**config.mk**
```make
export PLATFORM = ihp-sg13g2
export DESIGN_NAME = mul32_seq
export DESIGN_NICKNAME = d
export VERILOG_FILES = /design/src/rtl/mul32_seq_pkg.sv /design/src/rtl/mul32_seq_neg64.sv /design/src/rtl/mul32_seq.sv
export SDC_FILE = /design/constraint.sdc
export NUM_CORES = 1
export LEC_CHECK = 0
export ABC_AREA = 1
export BUFFER_PORTS_ARGS = -buffer_cell sg13g2_buf_4
export CORE_AREA = 18 18 246 249
export DETAILED_ROUTE_END_ITERATION = 12
export DIE_AREA = 0 0 264 267
export HOLD_SLACK_MARGIN = 0.12
export PLACE_DENSITY = 0.81
export SYNTH_ARGS = -nofsm -noshare
export SYNTH_HDL_FRONTEND = slang
export SYNTH_SLANG_ARGS = --single-unit
```
**constraint.sdc**
```tcl
create_clock -name Clk -period 3.75 [get_ports Clk]
set_clock_uncertainty 0.15 [all_clocks]
set_input_delay 0.75 -clock Clk [delete_from_list [all_inputs] [get_ports Clk]]
set_output_delay 0.75 -clock Clk [all_outputs]
set_load 0.01 [all_outputs]
```
**src/rtl/mul32_seq_pkg.sv**
```systemverilog
// Shared constants for the sequential shift-add multiplier: operand width,
// iteration counter width, FSM encodings and the operand magnitude helper.
package mul32_seq_pkg;

    localparam int N  = 32;
    localparam int CW = $clog2(N);

    localparam logic [1:0] S_IDLE = 2'd0;
    localparam logic [1:0] S_CALC = 2'd1;
    localparam logic [1:0] S_FIX  = 2'd2;
    localparam logic [1:0] S_DONE = 2'd3;

    // Signed 0x80000000 maps to itself, which is the correct unsigned magnitude.
    function automatic logic [N-1:0] magnitude(input logic [N-1:0] value, input logic is_signed);
        logic [N-1:0] result;
        if (is_signed && value[N-1]) begin
            result = ~value + {{(N-1){1'b0}}, 1'b1};
        end else begin
            result = value;
        end
        return result;
    endfunction

endpackage

```
**src/rtl/mul32_seq_neg64.sv**
```systemverilog
// Combinational 2N-bit conditional two's-complement negate used to apply the
// product sign after the unsigned magnitude multiply.
module mul32_seq_neg64
    import mul32_seq_pkg::*;
(
    input  logic [2*N-1:0] value,
    input  logic           neg,
    output logic [2*N-1:0] product
);

    // Negate modulo 2^(2N) when the operand signs differed.
    always_comb begin
        product = value;
        if (neg) begin
            product = ~value + {{(2*N-1){1'b0}}, 1'b1};
        end else begin
            product = value;
        end
    end

endmodule

```
**src/rtl/mul32_seq.sv**
```systemverilog
// Sequential 32x32 shift-add multiplier: one multiplier bit per CALC cycle,
// a FIX cycle for the sign, and a registered 64-bit product on Hi/Lo.
module mul32_seq
    import mul32_seq_pkg::*;
(
    input  logic         Clk,
    input  logic         Rst,
    input  logic         Start,
    input  logic         Sign,
    input  logic [N-1:0] A,
    input  logic [N-1:0] B,
    output logic         Busy,
    output logic         Done,
    output logic [N-1:0] Hi,
    output logic [N-1:0] Lo
);

    logic [1:0]     state_r;
    logic [1:0]     next_state_s;
    logic           neg_r;
    logic [2*N-1:0] mcand_r;
    logic [N-1:0]   mplier_r;
    logic [2*N-1:0] acc_r;
    logic [CW-1:0]  count_r;
    logic [N-1:0]   hi_r;
    logic [N-1:0]   lo_r;
    logic           accept_s;
    logic [2*N-1:0] product_s;

    assign accept_s = Start && ((state_r == S_IDLE) || (state_r == S_DONE));

    // Next-state decode for the IDLE/CALC/FIX/DONE sequence.
    always_comb begin
        next_state_s = S_IDLE;
        case (state_r)
            S_IDLE: begin
                if (Start) next_state_s = S_CALC;
                else       next_state_s = S_IDLE;
            end
            S_CALC: begin
                if (count_r == CW'(N-1)) next_state_s = S_FIX;
                else                     next_state_s = S_CALC;
            end
            S_FIX:  next_state_s = S_DONE;
            S_DONE: begin
                if (Start) next_state_s = S_CALC;
                else       next_state_s = S_IDLE;
            end
            default: next_state_s = S_IDLE;
        endcase
    end

    mul32_seq_neg64 u_neg64 (
        .value   (acc_r),
        .neg     (neg_r),
        .product (product_s)
    );

    // State, operand latch, shift-add iteration and result registers.
    always_ff @(posedge Clk) begin
        if (Rst) begin
            state_r  <= S_IDLE;
            neg_r    <= 1'b0;
            mcand_r  <= {(2*N){1'b0}};
            mplier_r <= {N{1'b0}};
            acc_r    <= {(2*N){1'b0}};
            count_r  <= {CW{1'b0}};
            hi_r     <= {N{1'b0}};
            lo_r     <= {N{1'b0}};
        end else begin
            state_r <= next_state_s;
            if (accept_s) begin
                neg_r    <= Sign & (A[N-1] ^ B[N-1]);
                mcand_r  <= {{N{1'b0}}, magnitude(A, Sign)};
                mplier_r <= magnitude(B, Sign);
                acc_r    <= {(2*N){1'b0}};
                count_r  <= {CW{1'b0}};
            end else if (state_r == S_CALC) begin
                // mcand_r is pre-shifted each cycle, so it always equals |A| << count.
                if (mplier_r[0]) begin
                    acc_r <= acc_r + mcand_r;
                end
                mcand_r  <= mcand_r << 1;
                mplier_r <= mplier_r >> 1;
                count_r  <= count_r + CW'(1);
            end
            if (state_r == S_FIX) begin
                hi_r <= product_s[2*N-1:N];
                lo_r <= product_s[N-1:0];
            end
        end
    end

    assign Busy = (state_r == S_CALC) || (state_r == S_FIX);
    assign Done = (state_r == S_DONE);
    assign Hi   = hi_r;
    assign Lo   = lo_r;

endmodule
```
# Word level (Yosys, flattened, before mapping)
# Cells that the tools add are included.
# W data, S select, Z words.
classes:
  n_mux: 10
  n_reduce_logical: 10
  eq_ne: 4
  addsub: 5
  bitwise_logic: 5
op_table:
  columns: ["cell", "count"]
  rows:
  - ["$mux W32", 6]
  - ["$add A32 B1 Y32 const B", 2]
  - ["$add A64 B1 Y64 const B", 1]
  - ["$add A64 B64 Y64", 1]
  - ["$mux W64", 1]
  - ["$not A32 Y32", 2]
  - ["$not A64 Y64", 1]
  - ["$pmux W2 S3", 1]
  - ["$add A5 B1 Y5 const B", 1]
  - ["$eq A5 B5 Y1 const B", 1]
  - ["$eq A2 B2 Y1 const B", 2]
  - ["$reduce_or A2 Y1", 2]
  - ["$logic_and A1 B1 Y1", 3]
  - ["$eq A2 B1 Y1 const B", 1]
  - ["$logic_not A2 Y1", 1]
  - ["$logic_or A1 B1 Y1", 2]
  - ["$mux W2", 1]
  - ["$reduce_and A2 Y1", 1]
  - ["$reduce_bool A2 Y1", 1]
  - ["$and A1 B1 Y1", 1]
  - ["$mux W1", 1]
  - ["$xor A1 B1 Y1", 1]
totals:
  reg_bits: 232
  out_inout_bits: 66
  input_bits: 68
  elab_cells: 43

# Depth between registers and ports, before layout
# Gate-level depths: netlist (run 1).
depth:
  ltp_word: 4
  ltp_mapped: 44
  mapped_depth_nobuf: 43

# Cells and area by module
# A second synthesis (run 1) with hierarchy kept.
unflattened:
  hier_cells: 2158
  area_unflattened_um2: 28616.7
by_module_without_submodules:
  columns: ["mod", "cells_per_inst", "n_inst", "seq_area_each_um2", "area_each_um2"]
  rows:
  - ["mul32_seq", 1899, 1, 11365.4, 26091.0]
  - ["mul32_seq_neg64", 259, 1, 0.0, 2525.6]

# Worst setup path before layout (run 1)
# OpenSTA, ideal clock, no wires.
synth_timing:
  path_kind: "input -> register"
  start: "input port B[0]"
  end: "register mplier_r[30]"
  setup_slack_ns: 0.180
  arrival_ns: 3.293
  stages: 32
  setup_time_ns: 0.126
  required_time_ns: 3.474
  n_path_buf: 1
  cell_sequence: "inv_1 -> nand3_1 -> or2_1 -> buf_1 -> nor3_1 -> nand2_1 -> or2_1 -> or2_1 -> nor2_1 -> inv_1 -> nor3_1 -> nand2b_1 -> nor2_1 -> inv_1 -> nor2_1 -> inv_1 -> nor3_1 -> nand3_1 -> nor2_1 -> nand2_1 -> nor2_1 -> inv_1 -> nor3_1 -> inv_1 -> nor2_1 -> inv_1 -> nor3_2 -> nand3_1 -> nand2_1 -> xnor2_1 -> o21ai_1 -> a21oi_1"
synth_via:
  elab_chain_len: 4
synth_lines:
  columns: ["item", "line_no", "source"]
  rows:
  - ["start, declared", "mul32_seq.sv:11", "input logic [N-1:0] B,"]
  - ["$not A32 Y32", "mul32_seq_pkg.sv:17", "result = ~value + {{(N-1){1'b0}}, 1'b1};"]
  - ["$add A32 B1 Y32", "mul32_seq_pkg.sv:17", null]
  - ["$mux W32", "mul32_seq_pkg.sv:16", "if (is_signed && value[N-1]) begin"]
  - ["$mux W32", "mul32_seq.sv:72", "if (accept_s) begin"]
  - ["end signal, assigned", "mul32_seq.sv:65", "mplier_r <= {N{1'b0}};"]
  - ["end signal, assigned", "mul32_seq.sv:75", "mplier_r <= magnitude(B, Sign);"]
  - ["end signal, assigned", "mul32_seq.sv:84", "mplier_r <= mplier_r >> 1;"]
  - ["end, declared", "mul32_seq.sv:22", "logic [N-1:0] mplier_r;"]
# No other way between the ends.
# A chain may end at the register's enable or synchronous reset.

# Final worst setup path (run 1)
layout_timing:
  start: "register acc_r[2]"
  end: "register hi_r[31] (netlist: Hi[31])"
layout_via:
  elab_chain_len: 3
layout_lines:
  columns: ["item", "line_no", "source"]
  rows:
  - ["start, declared", "mul32_seq.sv:23", "logic [2*N-1:0] acc_r;"]
  - ["start signal, assigned", "mul32_seq.sv:66", "acc_r <= {(2*N){1'b0}};"]
  - ["start signal, assigned", "mul32_seq.sv:76", "acc_r <= {(2*N){1'b0}};"]
  - ["start signal, assigned", "mul32_seq.sv:81", "acc_r <= acc_r + mcand_r;"]
  - ["$not A64 Y64", "mul32_seq_neg64.sv:15", "product = ~value + {{(2*N-1){1'b0}}, 1'b1};"]
  - ["$add A64 B1 Y64", "mul32_seq_neg64.sv:15", null]
  - ["$mux W64", "mul32_seq_neg64.sv:14", "if (neg) begin"]
  - ["end signal, assigned", "mul32_seq.sv:68", "hi_r <= {N{1'b0}};"]
  - ["end signal, assigned", "mul32_seq.sv:88", "hi_r <= product_s[2*N-1:N];"]
  - ["end, declared", "mul32_seq.sv:25", "logic [N-1:0] hi_r;"]
# No other way between the ends.

==> flow_summary_export.csv, run 1 <==
group,metric,value,unit
power,clockPowerShare,34.2,%
route,post_drt_via_cell_ratio,5.659,
power,vdd_drop_max,0.007673,V
place,place_inst,2530,
worst_setup_path,criticalPathCategory,"reg -> reg",
global_routing,grt_most_used_layer,"Metal2",
global_routing,grt_max_degree,9,
timing,max_freq,254.5,MHz
clock_tree,tritoncts,"built",
worst_setup_path,critical_path.max_fanout,4,
power,seq_power_share,55.3,%
global_routing,grt_pass1_vias,14470,
global_routing,grt-ovfl-total,0,
worst_setup_path,max_stage_delay,0.20,ns
power,sw_frac_of_total,18.63,%
timing,worst_slack,-0.1798,ns
route,drt-total-wl,57380,um
layout,diodes,0,
layout,fin_nets,2712,
global_routing,grt_antenna_before_repair,0,
timing,drv_slew,0,
clock_tree,root_buffer,"buf_8",
timing,final-hold-violation-count,0,
route,wire_per_inst,21.70,um
worst_setup_path,cp-end-kind,"flip-flop",
global_routing,grt_pass1_wl,90460,um
yosys,avgSynthCellArea,12.98,um2
worst_setup_path,r2r_cells,35,
timing,period_needed,3.930,ns
timing,setup_violations,13,
layout,final_common_cell,"nand2_1",
route,metal3WireLength,25270,um
timing,drv_fanout,0,
layout,final_util,66.21,%
worst_setup_path,critPathMostFrequentCell,"nor2_2",
global_routing,use_metal2,25.52,%
clock_tree,cts_made_buffers,38,
clock_tree,cts.clk_slew.worst_paths,0.03,ns
floorplan,rows,60,
timing,hold_ws,0.1515,ns
outcome,status,"finished with violations",
route,drt-initial-drc-count,719,
floorplan,n_tap_cell,0,
yosys,ys_seq_area_share,40.42,%
yosys,syn_inst,2166,
yosys,yosys_most_used_dff,"dfrbpq_1",
global_routing,grtUsagemetal4,0.1984,%
worst_setup_path,required,3.76,ns
place,numPortBuffers,133,
route,metal2_length,29540,um
route,ant_nets,0,
timing,rsz0062_at_grt,"yes",
clock_tree,cts.sinks,232,
floorplan,dieHeight,267,um
min_path,hp-class,"reg -> reg",
layout,syn_to_final_growth,21.50,%
timing,fin_crit_sh,104.8,%
worst_setup_path,startpoint_type,"flip-flop",
min_path,min-delay-start,"acc_r[0]$_SDFFE_PP0P_",
power,internal_power,5.134,mW
worst_setup_path,rrSetupSlack,-0.18,ns
clock_tree,clock_latency,0.30,ns
yosys,synth_cell_types,32,
layout,drive_above_1_share,10.02,%
floorplan,core,51600,um2
layout,layout_common_cells,"nand2_1 (377), a21oi_1 (321), o21ai_1 (233)",
power,p_leak,1286,nW
route,drc,0,
outcome,violations,"setup timing",
yosys,syn_area,28120,um2
flow_run,cap_viol_max_count,0,
route,route.metal4.wl,2538,um
min_path,worst_hold_path.endpoint,"Lo[0]$_SDFFE_PP0P_",
global_routing,grt_use_total,10.41,%
floorplan,start_util,54.49,%
clock_tree,ctsHtreeMaxLevel,3,
global_routing,use_metal3,16.75,%
power,p_switching,1.176,mW
place,dp_hpwl,44770,um
floorplan,die_w,264,um
worst_setup_path,crit_arrival,3.94,ns
worst_setup_path,r2r-end,"Hi[31]$_SDFFE_PP0P_",
place,placed_area,31710,um2
layout,final_area,34170,um2
yosys,yosysWarnings,1,
place,dpl_worst_slack,-0.1287,ns
layout,final_cells,2645,
route,vias,14970,
power,power.density,184.7,nW/um2
place,place.gp.congestion,0.5378,
worst_setup_path,cp_slowest_cell,"dfrbpq_2",
layout,fill_cells,2578,
route,first_pass_iters,5,
clock_tree,clock_path_buffers,3,
floorplan,die_area,70490,um2
floorplan,io_pins,134,
timing,slew_headroom,84.82,%
yosys,synth_seq_cells,232,
min_path,worstHoldPathCells,2,
worst_setup_path,timing.rr.start,"acc_r[2]$_SDFFE_PP0P_",
power,p_comb_share,10.5,%
timing,worstMarginPinSlew,0.3807,ns
-- worst max path at each step --
stage,startpoint,end,slack [ns],depth (start not counted)
after global placement,B[2],mplier_r[30]$_SDFFE_PP0P_,-0.002,32
after floorplan,B[0],mplier_r[30]$_SDFFE_PP0P_,0.18,32
after global routing,acc_r[2]$_SDFFE_PP0P_,Hi[31]$_SDFFE_PP0P_,-0.45,35
after CTS,acc_r[3]$_SDFFE_PP0P_,Lo[14]$_SDFFE_PP0P_,-0.05,49
final,acc_r[2]$_SDFFE_PP0P_,Hi[31]$_SDFFE_PP0P_,-0.18,35
after detailed placement,A[0],mcand_r[30]$_SDFFE_PP0P_,-0.13,29
-- power groups by stage --
stage | sequential [mW] | combinational, mW | clock (mW)
2_1_floorplan | 3.49 | 0.394 | 0
3_3_place_gp | 3.51 | 0.526 | 0
3_5_place_dp | 3.51 | 0.541 | 0
4_1_cts | 3.49 | 0.609 | 2.17
5_1_grt | 3.49 | 0.736 | 2.27
6_report | 3.49 | 0.665 | 2.16
-- cell type report --
type	count	area [um2]	area share, %
multi-input cells	1576	14660	42.90
flip-flops and latches	232	11370	33.28
repair buffers	363	3667	10.73
tie cells	232	1684	4.928
clock buffers	41	1664	4.870
inverters	201	1121	3.282
-- timing repair --
action | CTS | global route
setup buffers | 60 | 34
pin swaps | 10 | 26
hold buffers | 0 | 0
endpoints found under the setup margin | 6 | 48
gates resized for setup | 3 | 60
-- cells by family after synthesis --
logic type	after synthesis	share of synthesized area (%)
simple gates	790	22.02
compound gates	612	20.48
flops	232	40.42
xor+xnor	174	8.982
other cells	1	0.02581
buf+inv	357	8.072
-- synth_stat cells (all sizes together) (5+ instances only) --
| library cell | instances | area (um2) |
|---|---|---|
| a21o | 46 | 584.2 |
| a21oi | 326 | 2963 |
| a221oi | 6 | 87.09 |
| and2 | 11 | 99.79 |
| buf | 156 | 1156 |
| dfrbpq | 232 | 11370 |
| inv | 201 | 1114 |
| nand2 | 410 | 2997 |
| nand2b | 34 | 319.3 |
| nand3 | 39 | 353.8 |
| nand4 | 5 | 54.43 |
| nor2 | 206 | 1517 |
| nor2b | 37 | 350.2 |
| nor3 | 32 | 333.8 |
| nor4 | 8 | 87.09 |
| o21ai | 233 | 2114 |
| or2 | 6 | 54.43 |
| xnor2 | 139 | 2018 |
| xor2 | 35 | 508.0 |
-- worst max-delay path, delay by kind of cell (launching register included) --
kind / cells / cell delay [ns]
AND/OR/NAND/NOR: 27 / 2.72
XOR/XNOR: 1 / 0.10
flip-flops: 1 / 0.20
AO/OA/AOI/OAI: 2 / 0.24
buffers and inverters: 5 / 0.38
-- per-stage QoR --
| stage | total power [mW] | TNS (ns) |
|---|---|---|
| 2_1_floorplan | 3.885 | 0 |
| 3_3_place_gp | 4.037 | -0.001569 |
| 3_5_place_dp | 4.055 | -0.8226 |
| 4_1_cts | 6.270 | -0.1479 |
| 5_1_grt | 6.498 | -6.903 |
| 6_report | 6.311 | -1.157 |
-- layer usage --
layer / up-vias / share of wire (%)
Metal1: 7904 / -
Metal2: 6614 / 51
Metal3: 445 / 44
Metal4: 6 / 4.4
Metal5: - / 0.063
-- state kept, by name (all words and copies together), names as in the netlist --
| name | count |
|---|---|
| count_r | 5 |
| state_r | 2 |
| mcand_r | 64 |
| Hi | 32 |
| acc_r | 64 |
| Lo | 32 |
| mplier_r | 32 |
| neg_r | 1 |
Note: power is estimated with default switching activity, not from simulation.
==> run 2, diff against run 1 <==
==> constraint.sdc (replaced) <==
create_clock -name Clk -period 3.25 [get_ports Clk]
set_clock_uncertainty 0.15 [all_clocks]
set_input_delay 0.65 -clock Clk [delete_from_list [all_inputs] [get_ports Clk]]
set_output_delay 0.65 -clock Clk [all_outputs]
set_load 0.01 [all_outputs]
==> run 2 against run 1 <==
Net effect:
- largest power group unchanged
- clock power increased by 16%
- largest cell class unchanged
- via count increased by 7.4%
- first-iteration DRC count increased by 48%
- critical path type unchanged
- setup slack got worse by 0.35 ns
- the run still ends with setup timing unresolved
- flip-flop and latch count unchanged
==> flow_summary_export.csv, run 2 (same netlist as run 1, synthesis figures left out) <==
group,metric,value,unit
timing,max_freq,264.6,MHz
worst_setup_path,critical_path.max_fanout,3,
min_path,hp-class,"reg -> reg",
clock_tree,holdBufCountCts,0,
power,p_leak,1229,nW
layout,drive_above_1_share,10.39,%
floorplan,core,51600,um2
route,ant_nets,0,
min_path,min-delay-start,"mplier_r[8]$_SDFFE_PP0P_",
worst_setup_path,criticalPathCategory,"reg -> reg",
place,place_inst,2639,
timing,rsz0062_at_grt,"yes",
clock_tree,cts.clk_slew.worst_paths,0.03,ns
worst_setup_path,max_stage_delay,0.19,ns
timing,drv_fanout,0,
outcome,status,"finished with violations",
min_path,worst_hold_path.endpoint,"mplier_r[8]$_SDFFE_PP0P_",
power,vdd_drop_max,0.004767,V
clock_tree,tritoncts,"built",
global_routing,grt_pass1_vias,15570,
worst_setup_path,cp_slowest_cell,"dfrbpq_2",
layout,syn_to_final_growth,25.73,%
floorplan,n_tap_cell,0,
route,wire_per_inst,22.31,um
floorplan,die_w,264,um
route,drc,0,
floorplan,rows,60,
worst_setup_path,rrSetupSlack,-0.53,ns
global_routing,grt_use_total,11.36,%
layout,largestRegisters,"acc_r: 64 flops, mcand_r: 64 flops",
clock_tree,cts.sinks,232,
clock_tree,ctsHtreeMaxLevel,3,
worst_setup_path,r2r-end,"Hi[21]$_SDFFE_PP0P_",
worst_setup_path,timing.rr.start,"acc_r[0]$_SDFFE_PP0P_",
global_routing,grt_pass1_wl,98290,um
route,drt-total-wl,62290,um
clock_tree,root_buffer,"buf_8",
floorplan,die_area,70490,um2
route,post_drt_via_cell_ratio,5.756,
route,first_pass_iters,5,
place,place.gp.congestion,0.5403,
min_path,worstHoldPathCells,2,
place,numPortBuffers,133,
worst_setup_path,crit_arrival,3.79,ns
clock_tree,clock_latency,0.30,ns
timing,slew_headroom,79.68,%
worst_setup_path,cp-end-kind,"flip-flop",
layout,final_cells,2792,
global_routing,grt-ovfl-total,0,
timing,period_needed,3.780,ns
timing,worst_slack,-0.5296,ns
power,power.density,206.4,nW/um2
worst_setup_path,startpoint_type,"flip-flop",
route,vias,16070,
flow_run,cap_viol_max_count,0,
outcome,violations,"setup timing",
global_routing,grt_max_degree,9,
worst_setup_path,path_buf_inv,5,
clock_tree,clock_path_buffers,3,
worst_setup_path,required,3.26,ns
power,fin_total_pwr,7.298,mW
layout,layout_common_cells,"nand2_1 (376), buf_1 (365), a21oi_1 (315)",
layout,fin_nets,2859,
timing,fin_crit_sh,116.3,%
floorplan,io_pins,134,
clock_tree,cts_made_buffers,38,
worst_setup_path,critical-path-top-delay-family,"simple AND/OR/NAND/NOR gates",
timing,worstMarginPinSlew,0.5096,ns
route,drt-initial-drc-count,1066,
global_routing,grt_antenna_before_repair,0,
layout,final_common_cell,"nand2_1",
place,dp_hpwl,45640,um
floorplan,dieHeight,267,um
timing,final-hold-violation-count,0,
timing,drv_slew,0,
timing,setup_violations,40,
worst_setup_path,r2r_cells,34,
worst_setup_path,critPathMostFrequentCell,"nor2_2",
layout,diodes,0,
floorplan,start_util,54.49,%
==> run 2: area by class of cell <==
type                       instances  area, um2
inverter                         201       1149
timing repair buffer             510       4739
clock buffer                      41       1664
fill                            2496      16250
multi-input combinational       1576      14750
sequential                       232      11370
tie                              232       1684
==> run 2: worst max path at each step <==
| stage | start | end | slack [ns] | cells past startpoint |
|---|---|---|---|---|
| 2_1_floorplan | acc_r[1]$_SDFFE_PP0P_ | Hi[29]$_SDFFE_PP0P_ | -0.04 | 33 |
| 3_3_place_gp | acc_r[3]$_SDFFE_PP0P_ | Hi[27]$_SDFFE_PP0P_ | -0.18 | 33 |
| 3_5_place_dp | acc_r[3]$_SDFFE_PP0P_ | Hi[29]$_SDFFE_PP0P_ | -0.35 | 33 |
| 4_1_cts | acc_r[3]$_SDFFE_PP0P_ | Lo[11]$_SDFFE_PP0P_ | -0.37 | 49 |
| 5_1_grt | acc_r[1]$_SDFFE_PP0P_ | Hi[21]$_SDFFE_PP0P_ | -0.77 | 34 |
| 6_report | acc_r[0]$_SDFFE_PP0P_ | Hi[21]$_SDFFE_PP0P_ | -0.53 | 34 |
==> run 2: timing repair <==
action                                  CTS  global route
pin swaps                                 8            55
setup buffers                           125            32
resized for setup                        24            43
endpoints found under the setup margin   34            66
==> run 2: per-layer routing <==
metal / routed length [um] / vias up / global-route usage [%]
Metal5: 67 / - / 0
Metal4: 4520 / 15 / 1.058
Metal3: 26060 / 709 / 17.34
Metal2: 31650 / 7151 / 28.14
Metal1: - / 8197 / -
==> run 2: power breakdown <==
| part | internal [mW] | total (mW) | switching, mW |
|---|---|---|---|
| Sequential | 3.97 | 4.02 | 0.0487 |
| Clock | 1.63 | 2.51 | 0.881 |
| Combinational | 0.307 | 0.761 | 0.454 |
| Total | 5.91 | 7.30 | 1.38 |
==> run 2: per-stage QoR <==
step,setup slack [ns],TNS [ns],instance area (um2),hold WS [ns],utilization [%]
finish,-0.5296,-9.427,35360,0.1516,68.52
global route,-0.7686,-22.17,35360,0.1613,68.52
CTS,-0.3685,-5.943,35260,0.1516,68.34
detailed placement,-0.3470,-6.859,32630,0.1435,63.23
global placement,-0.1754,-2.149,32630,0.1428,63.23
floorplan,-0.04217,-0.1150,29910,0.1284,-
==> run 2: worst min-delay path, delay by kind of cell (launching register included) <==
kind / cells / cell delay (ns)
compound gates: 1 / 0.05
simple gates: 1 / 0.04
flops: 1 / 0.17
